--- config.mk ---
export PLATFORM = ihp-sg13g2
export DESIGN_NAME = data_memory_ctrl_flat
export DESIGN_NICKNAME = d
export VERILOG_FILES = /design/src/rtl/data_memory_ctrl_if.sv /design/src/rtl/data_memory_ctrl.sv /design/src/flat_wrapper.sv
export SDC_FILE = /design/constraint.sdc
export NUM_CORES = 2
export LEC_CHECK = 0
export BUFFER_PORTS_ARGS = -buffer_cell sg13g2_buf_2
export CORE_MARGIN = 17
export CORE_UTILIZATION = 50
export CTS_CLUSTER_DIAMETER = 60
export DETAILED_ROUTE_END_ITERATION = 10
export PLACE_DENSITY = 0.74
export SYNTH_ARGS = -nofsm -noshare
export SYNTH_HDL_FRONTEND = slang
export SYNTH_SLANG_ARGS = --single-unit
export TNS_END_PERCENT = 100
--- constraint.sdc ---
create_clock -name clk -period 1.88 [get_ports clk]
set_clock_uncertainty 0.2 [all_clocks]
set_input_delay 0 -clock clk [delete_from_list [all_inputs] [get_ports clk]]
set_output_delay 0 -clock clk [all_outputs]
set_load 0.01 [all_outputs]
--- src/rtl/data_memory_ctrl_if.sv ---
// Access bus for data_memory_ctrl.
//   master (requester): drives req, we, address, data, byte_en, clear_req;
//                       receives ready, data_out, rvalid, err, busy.
//   slave  (memory)   : the mirror image.
interface data_memory_ctrl_if #(
  parameter int unsigned DATA_W = 32,
  parameter int unsigned ADDR_W = 8
);
  logic                  req;
  logic                  we;
  logic [ADDR_W-1:0]     address;
  logic [DATA_W-1:0]     data;
  logic [DATA_W/8-1:0]   byte_en;
  logic                  clear_req;
  logic                  ready;
  logic [DATA_W-1:0]     data_out;
  logic                  rvalid;
  logic                  err;
  logic                  busy;

  modport master (
    output req, we, address, data, byte_en, clear_req,
    input  ready, data_out, rvalid, err, busy
  );

  modport slave (
    input  req, we, address, data, byte_en, clear_req,
    output ready, data_out, rvalid, err, busy
  );
endinterface

--- src/rtl/data_memory_ctrl.sv ---
// data_memory_ctrl: word-addressed data memory with byte-lane writes,
// 1-cycle registered reads, out-of-range error flagging and a full
// zero-clear sweep that runs after reset and on clear_req.
//   clk   : rising-edge clock
//   reset : asynchronous, active-high
//   bus   : data_memory_ctrl_if.slave (req/we/address/data/byte_en/
//           clear_req in; ready/data_out/rvalid/err/busy out)
module data_memory_ctrl #(
  parameter int unsigned DATA_W = 32,
  parameter int unsigned ADDR_W = 8,
  parameter int unsigned DEPTH  = 64
) (
  input  logic                clk,
  input  logic                reset,
  data_memory_ctrl_if.slave   bus
);

  localparam int unsigned LANES = DATA_W / 8;
  localparam int unsigned IDX_W = (DEPTH > 1) ? $clog2(DEPTH) : 1;

  typedef enum logic {
    CLEAR,
    IDLE
  } state_t;

  state_t             state, state_nx;
  logic [IDX_W-1:0]   cnt, cnt_nx;
  logic               ready, busy;
  logic               accept;
  logic               in_range;
  logic [IDX_W-1:0]   idx;

  logic [DATA_W-1:0]  mem [DEPTH];
  logic [DATA_W-1:0]  data_out_q;
  logic               rvalid_q;
  logic               err_q;

  // Extra top bit lets DEPTH == 2**ADDR_W compare correctly.
  assign in_range = ({1'b0, bus.address} < (ADDR_W + 1)'(DEPTH));
  assign idx      = bus.address[IDX_W-1:0];
  assign accept   = bus.req & ready;

  always_ff @(posedge clk or posedge reset) begin
    if (reset) begin
      state <= CLEAR;
      cnt   <= '0;
    end else begin
      state <= state_nx;
      cnt   <= cnt_nx;
    end
  end

  always_comb begin
    state_nx = state;
    cnt_nx   = cnt;
    ready    = 1'b0;
    busy     = 1'b0;
    case (state)
      CLEAR: begin
        busy   = 1'b1;
        cnt_nx = cnt + 1'b1;
        if (cnt == IDX_W'(DEPTH - 1)) begin
          state_nx = IDLE;
          cnt_nx   = '0;
        end
      end
      IDLE: begin
        ready = 1'b1;
        if (bus.clear_req) begin
          state_nx = CLEAR;
          cnt_nx   = '0;
        end
      end
      default: begin
        state_nx = CLEAR;
        cnt_nx   = '0;
      end
    endcase
  end

  // Storage has no reset; its contents are defined only by the sweep.
  // Sweep and accepted writes are mutually exclusive since accept needs IDLE.
  always_ff @(posedge clk) begin
    if (state == CLEAR) begin
      mem[cnt] <= '0;
    end else if (accept && bus.we && in_range) begin
      for (int unsigned i = 0; i < LANES; i++) begin
        if (bus.byte_en[i]) begin
          mem[idx][8*i +: 8] <= bus.data[8*i +: 8];
        end
      end
    end
  end

  // Response stage: rvalid/err are single-cycle pulses, data_out holds
  // its value unless a read is accepted.
  always_ff @(posedge clk or posedge reset) begin
    if (reset) begin
      data_out_q <= '0;
      rvalid_q   <= 1'b0;
      err_q      <= 1'b0;
    end else begin
      rvalid_q <= 1'b0;
      err_q    <= 1'b0;
      if (accept) begin
        err_q <= ~in_range;
        if (!bus.we) begin
          rvalid_q   <= 1'b1;
          data_out_q <= in_range ? mem[idx] : '0;
        end
      end
    end
  end

  assign bus.ready    = ready;
  assign bus.busy     = busy;
  assign bus.data_out = data_out_q;
  assign bus.rvalid   = rvalid_q;
  assign bus.err      = err_q;

endmodule

--- src/flat_wrapper.sv ---
// flat-port wrapper written by rule: the top's interface ports become plain ports
module data_memory_ctrl_flat 
#(
  parameter int unsigned DATA_W = 32,
  parameter int unsigned ADDR_W = 8,
  parameter int unsigned DEPTH  = 64
)
  (clk, reset, bus_req, bus_we, bus_address, bus_data, bus_byte_en, bus_clear_req, bus_ready, bus_data_out, bus_rvalid, bus_err, bus_busy);
  data_memory_ctrl_if #(.DATA_W(DATA_W), .ADDR_W(ADDR_W)) bus_i ();
  input  logic clk;
  input  logic reset;
  input wire logic [$bits(bus_i.req)-1:0] bus_req;
  input wire logic [$bits(bus_i.we)-1:0] bus_we;
  input wire logic [$bits(bus_i.address)-1:0] bus_address;
  input wire logic [$bits(bus_i.data)-1:0] bus_data;
  input wire logic [$bits(bus_i.byte_en)-1:0] bus_byte_en;
  input wire logic [$bits(bus_i.clear_req)-1:0] bus_clear_req;
  output wire logic [$bits(bus_i.ready)-1:0] bus_ready;
  output wire logic [$bits(bus_i.data_out)-1:0] bus_data_out;
  output wire logic [$bits(bus_i.rvalid)-1:0] bus_rvalid;
  output wire logic [$bits(bus_i.err)-1:0] bus_err;
  output wire logic [$bits(bus_i.busy)-1:0] bus_busy;
  assign bus_i.req = bus_req;
  assign bus_i.we = bus_we;
  assign bus_i.address = bus_address;
  assign bus_i.data = bus_data;
  assign bus_i.byte_en = bus_byte_en;
  assign bus_i.clear_req = bus_clear_req;
  assign bus_ready = bus_i.ready;
  assign bus_data_out = bus_i.data_out;
  assign bus_rvalid = bus_i.rvalid;
  assign bus_err = bus_i.err;
  assign bus_busy = bus_i.busy;
  data_memory_ctrl #(.DATA_W(DATA_W), .ADDR_W(ADDR_W), .DEPTH(DEPTH)) u_core (.clk(clk), .reset(reset), .bus(bus_i));
endmodule
# After elaboration in Yosys (flattened, before gate mapping)
# Memories as Yosys holds them, arrays and structs flattened.
# Index checks and enable logic that the tools add are counted.
[word_totals]
memories = 1
latchBits = 0
in_bits = 49
reg_bits = 41
mem_bits_rw = 2048
output_inout_bits = 36
romBits = 0
elab_cells = 49
[memory_table]
columns = ["memory", "depth", "width", "rd", "rd_ports_with_merged_regs", "write_ports", "line_no", "text"]
rows = [
  ["u_core.mem", 64, 32, 1, 0, 1, "data_memory_ctrl.sv:33", "logic [DATA_W-1:0] mem [DEPTH];"],
]
[op_classes]
reduce_logical = 4
magnitude_cmp = 1
n_addsub = 1
muxes = 31
bitwise = 4
mul = 0
eq_ne = 2
shift = 0
div = 0
[op_table]
columns = ["op", "n"]
rows = [
  ["$mux 32", 2],
  ["$reduce_or 32->1", 1],
  ["$mux 1", 23],
  ["$mux 6", 3],
  ["$pmux 6 s2", 1],
  ["$lt 8x7->1 const B", 1],
  ["$add 6x1->6 const B", 1],
  ["$eq 6x6->1 const B", 1],
  ["$mux 4", 1],
  ["$not 1->1", 3],
  ["$logic_and 1x1->1", 2],
  ["$ne 2x2->1 const B", 1],
  ["$pmux 1 s2", 1],
  ["$reduce_and 2->1", 1],
  ["$and 1x1->1", 1],
]

# Depth between registers and ports, before layout
[depth]
depth_word = 9
mapped_depth = 13
ltp_nobuf = 6

# Least setup slack after synthesis
# OpenSTA, ideal clock, no wires.
[synth_timing]
path_kind = "register -> register"
start = "register u_core.state"
end = "memory u_core.mem[30][16]"
n_path_buf = 7
required_time_ns = 1.562
t_arrival_ns = 1.516
setup_slack_ns = 0.046
setup_time_ns = 0.118
path_stages_with_launch = 14
synth_period_minus_slack_ns = 1.834
path_cell_list = "dfrbpq_1 -> buf_16 -> and2_2 -> buf_8 -> nand4_1 -> buf_8 -> mux2_1 -> buf_4 -> and2_2 -> buf_16 -> buf_16 -> nand2_2 -> buf_16 -> mux2_1"
[synth_between]
elab_chain_len = 9
elab_cells_between_ends = 21
classes_between = "mux: 17; bitwise: 1; reduce/logical: 3"
[synth_lines]
columns = ["element", "line_no", "text"]
rows = [
  ["start, declared", "data_memory_ctrl.sv:26", "state_t state, state_nx;"],
  ["start signal, assigned", "data_memory_ctrl.sv:48", "state <= state_nx;"],
  ["$mux 1", "data_memory_ctrl.sv:58", "case (state)"],
  ["$and 1x1->1", "data_memory_ctrl.sv:41", "assign accept = bus.req & ready;"],
  ["$logic_and 1x1->1 (2 in a row)", "data_memory_ctrl.sv:86", "end else if (accept && bus.we && in_range) begin"],
  ["$mux 1", "data_memory_ctrl.sv:86", ""],
  ["$mux 1", "data_memory_ctrl.sv:84", "if (state == CLEAR) begin"],
  ["$mux 1 (implied by the code)", "data_memory_ctrl.sv:89", "mem[idx][8*i +: 8] <= bus.data[8*i +: 8];"],
  ["$reduce_or 32->1 (no line)", "-", ""],
  ["$mux 32 (no line) (tied with other cells)", "-", ""],
  ["end, declared", "data_memory_ctrl.sv:33", ""],
]
# Parallel ways exist; a longest one is shown, timed or not.

# Worst setup path in the final report
[layout_timing]
start = "input port bus_address[4]"
end = "register u_core.data_out_q[17] (netlist: u_core.bus.data_out[17])"
[layout_between]
elab_chain_len = 2
elab_cells_between_ends = 3
classes_between = "order compare: 1; mux: 1; memory: 1"
[layout_lines]
columns = ["element", "line_no", "text"]
rows = [
  ["start, declared", "flat_wrapper.sv:14", "input wire logic [$bits(bus_i.address)-1:0] bus_address;"],
  ["$mem_v2 64x32 or $lt 8x7->1 (tied branches)", "-", ""],
  ["$mux 32 *", "data_memory_ctrl.sv:109", "data_out_q <= in_range ? mem[idx] : '0;"],
  ["end signal, assigned", "data_memory_ctrl.sv:109", ""],
  ["end, declared", "data_memory_ctrl.sv:34", "logic [DATA_W-1:0] data_out_q;"],
]
# Mark *: on every way between the ends. The rest lies on a longest branch, timed or not.
# A chain may end at the register's enable or synchronous reset.

==> results by group <==
STA
  • Tmin final: 1.943 ns
  • Final Hold Fails: 0
  • Worst setup margin: -0.06292 ns
  • Final setup violating endpoints: 75
  • Crit share post-route: 1.033
  • Max-slew violations: 0
  • Rel. slew slack: 0.7802
  • Total negative slack: -0.8751 ns
  • Worst-margin pin slew: 0.5512 ns
  • Max Clk Rate: between 500 and 600 MHz
  • RSZ-0062 raised after global routing: yes
  • Max-fanout violation count: 1

Finish
  • Fillers: between 15000 and 20000
  • Synthesis-to-finish area growth: 21.99%
  • Final non-filler cell total: ~9800
  • Layout cell share with drive strength beyond 1: 0.1777
  • Ant diodes: 0
  • Final nets: about 9800
  • Multi-input gate area: around 0.069 mm²
  • Register area: between 0.1 and 0.15 mm²

Floorplan
  • Die extent in x: about 650 µm
  • IO Pins: 85
  • Core Box Area: around 0.37 mm²
  • Die Area: 0.4171 mm²
  • Die H: between 600 and 700 µm
  • Tap cells: 0
  • Cell row count: 161
  • Initial Util: 0.5030

Routing
  • Routed wire per std cell: roughly 40 µm
  • Via Count: between 60000 and 70000
  • Iter 0 DRT Violations: about 4000
  • Drt total wl: ~400 mm
  • Drt drc: 0
  • 1st-pass router iterations: 7
  • Detail Route Antenna Nets: 0
  • Vias per cell: roughly 6.3

Worst setup path
  • Arr. time, crit path: roughly 2.1 ns
  • R2R cell count: 12
  • Worst Path Max Fanout: 8
  • Crit path kind: input pin to flip-flop
  • CP required: 2.02 ns
  • Crit end category: flip-flop
  • R2r endpoint: u_core.mem[26][27]
  • R2r startpoint: u_core.state
  • Reg-to-reg slack, setup: -0.01 ns
  • Worst Setup Start Kind: input pin

CTS
  • Root buffer cell: buf_16
  • TritonCTS Buffers: approximately 360
  • CTS tree: done
  • CTS Sinks: 2089
  • Worst-path clk slew: around 0.020 ns
  • Skew-Pair Late Insertion Delay: approximately 0.48 ns
  • CTS max path bufs: 4
  • H-Tree Depth: 6

Hold path
  • Hold Path Class: flip-flop to flip-flop
  • Hold Path Depth: 1
  • Worst Hold Launch: u_core.mem[19][18]
  • Worst Hold End: u_core.mem[19][18]

GRT
  • Initial antenna violation count: 3
  • Grt ovf: 0
  • Total GRT Usage: 0.1206
  • Largest net degree at the start of global routing: 17
  • First-pass GRT wire length: ~570 mm
  • Vias in the first global route: around 66000

Power and ir drop
  • Leakage: 11.02 µW
  • Peak supply drop: 21.90 mV
  • Power after layout: 120400 µW
  • Power Dens Cells: roughly 530 mW/mm²

Placement
  • Placed wire-length estimate: between 300 and 400 mm
  • Final Wtd Congestion: between 0.4 and 0.5
  • Placed insts: a little over 9000
  • Port bufs: 84

Logic synthesis
  • Post-Syn Area: ~0.19 mm²
  • Mapped Cells: 6634
  • Yosys top cell area share: 0.5467
  • Seq/Total Area, Yosys: 0.5467
  • Number of library cell types mapped by synthesis: 36
  • Register bit total from synthesis: approximately 2100
  • Top area cells in the synthesized netlist: dfrbpq_1, mux2_1, mux4_1
  • Syn Area/Cell: around 28 µm²
  • Ys Warns: 1
  • Synth area leader: dfrbpq_1

Run status
  • Outcome: finished with violations
  • Failing checks: fanout limit, setup timing

Flow run
  • Number of max-cap violations: 0
[timing repair]
action / CTS / global route
hold buffers: 67 / 3
endpoints found under the setup margin: 758 / 1748
hold endpoints to repair: 2086 / 16
setup buffers: 43 / 69
pin swaps: 11 / 47
gates resized for setup: 29 / 143
[worst max-delay path by stage]
stage | from | endpoint | slack [ns] | depth (start not counted)
after floorplan | u_core.state | u_core.mem[30][16] | 0.05 | 13
after global placement | bus_address[7] | u_core.mem[44][29] | -0.27 | 12
after detailed placement | bus_address[0] | u_core.bus.data_out[25] | -0.42 | 10
after CTS | u_core.state | u_core.mem[56][24] | 0.001 | 11
after global routing | u_core.state | u_core.mem[26][28] | -0.08 | 12
final | bus_address[4] | u_core.bus.data_out[17] | -0.06 | 10
[registers in the layout, summed over array words and instances, names as in the netlist]
register	count
u_core.mem	2048
u_core.bus.data_out	32
u_core.cnt	6
u_core.bus.err	1
u_core.bus.rvalid	1
u_core.state	1
[layer usage]
metal	GRT usage	routed length [µm]	up-vias
Metal3	0.1967	179100	1557
Metal5	0.001063	1047	-
Metal1	-	-	30610
Metal2	0.2885	208900	29800
Metal4	0.004472	14310	46
[worst max-delay path, cell delays in order]
cell           delay, ns
dlygate4sd3_1       0.42
buf_2               0.14
buf_1               0.26
buf_1               0.34
nor2_1              0.11
buf_1               0.31
a221oi_1            0.25
buf_1               0.14
o21ai_1             0.06
nand3_1             0.06
[cell type report]
type / instances / area share
clock buffer: 418 / 0.08170
inverter: 18 / 0.0004609
sequential: 2089 / 0.4482
tie: 2048 / 0.06510
timing repair buffer: 1510 / 0.09938
multi-input combinational: 3691 / 0.3035
clock inverter: 55 / 0.001669
[layout by cell type, fill, tap and decap left out, types with 50 or more instances in the layout]
cell type / instances
a22oi_1: 59
and2_1: 50
buf_1: 439
buf_16: 457
buf_2: 348
buf_4: 149
buf_8: 465
dfrbpq_1: 2089
dlygate4sd3_1: 70
mux2_1: 2127
mux4_1: 544
nand2_1: 114
nand2_2: 248
nand2b_1: 71
nand3_1: 125
nor2_1: 52
o21ai_1: 109
tiehi: 2048
[synth_stat cells (all sizes together)]
cell type	instances
nand4	25
inv	18
dfrbpq	2089
xnor2	1
nand2b	74
nor4	8
and3	2
and2	82
buf	835
a21oi	25
or4	3
o21ai	109
xor2	2
and4	2
nor2	58
nand3	125
tiehi	1
mux2	2133
a21o	6
nand3b	3
nor3	14
nand2	362
a22oi	59
nor2b	21
a221oi	31
mux4	544
or2	2
[stage by stage]
stage	util	instance area, µm²	worst slack, ns	hold WS, ns
floorplan	-	202000	0.04618	-0.07166
global placement	0.5520	205400	-0.2676	0.08158
detailed placement	0.5521	205500	-0.4206	0.08145
CTS	0.6086	226500	0.001081	0.003977
global route	0.6135	228300	-0.07540	0.02135
finish	0.6135	228300	-0.06292	0.1124
[report_power, final]
group,internal [µW],switching (µW),total (µW)
Combinational,6650,6060,12700
Clock,31900,15100,47000
Sequential,60500,156,60700
[logic make-up after synthesis]
logic type                after synthesis  share of synthesized area
muxes                                2677                     0.3175
DFF                                  2089                     0.5467
buffers and inverters                 853                    0.08397
and+or+nand+nor                       781                    0.03879
AOI/OAI and AO/OA                     230                    0.01273
xor gates and xnor gates                3                  0.0002326
other                                   1                 0.00003877
Note: power is estimated with default switching activity, not from simulation.
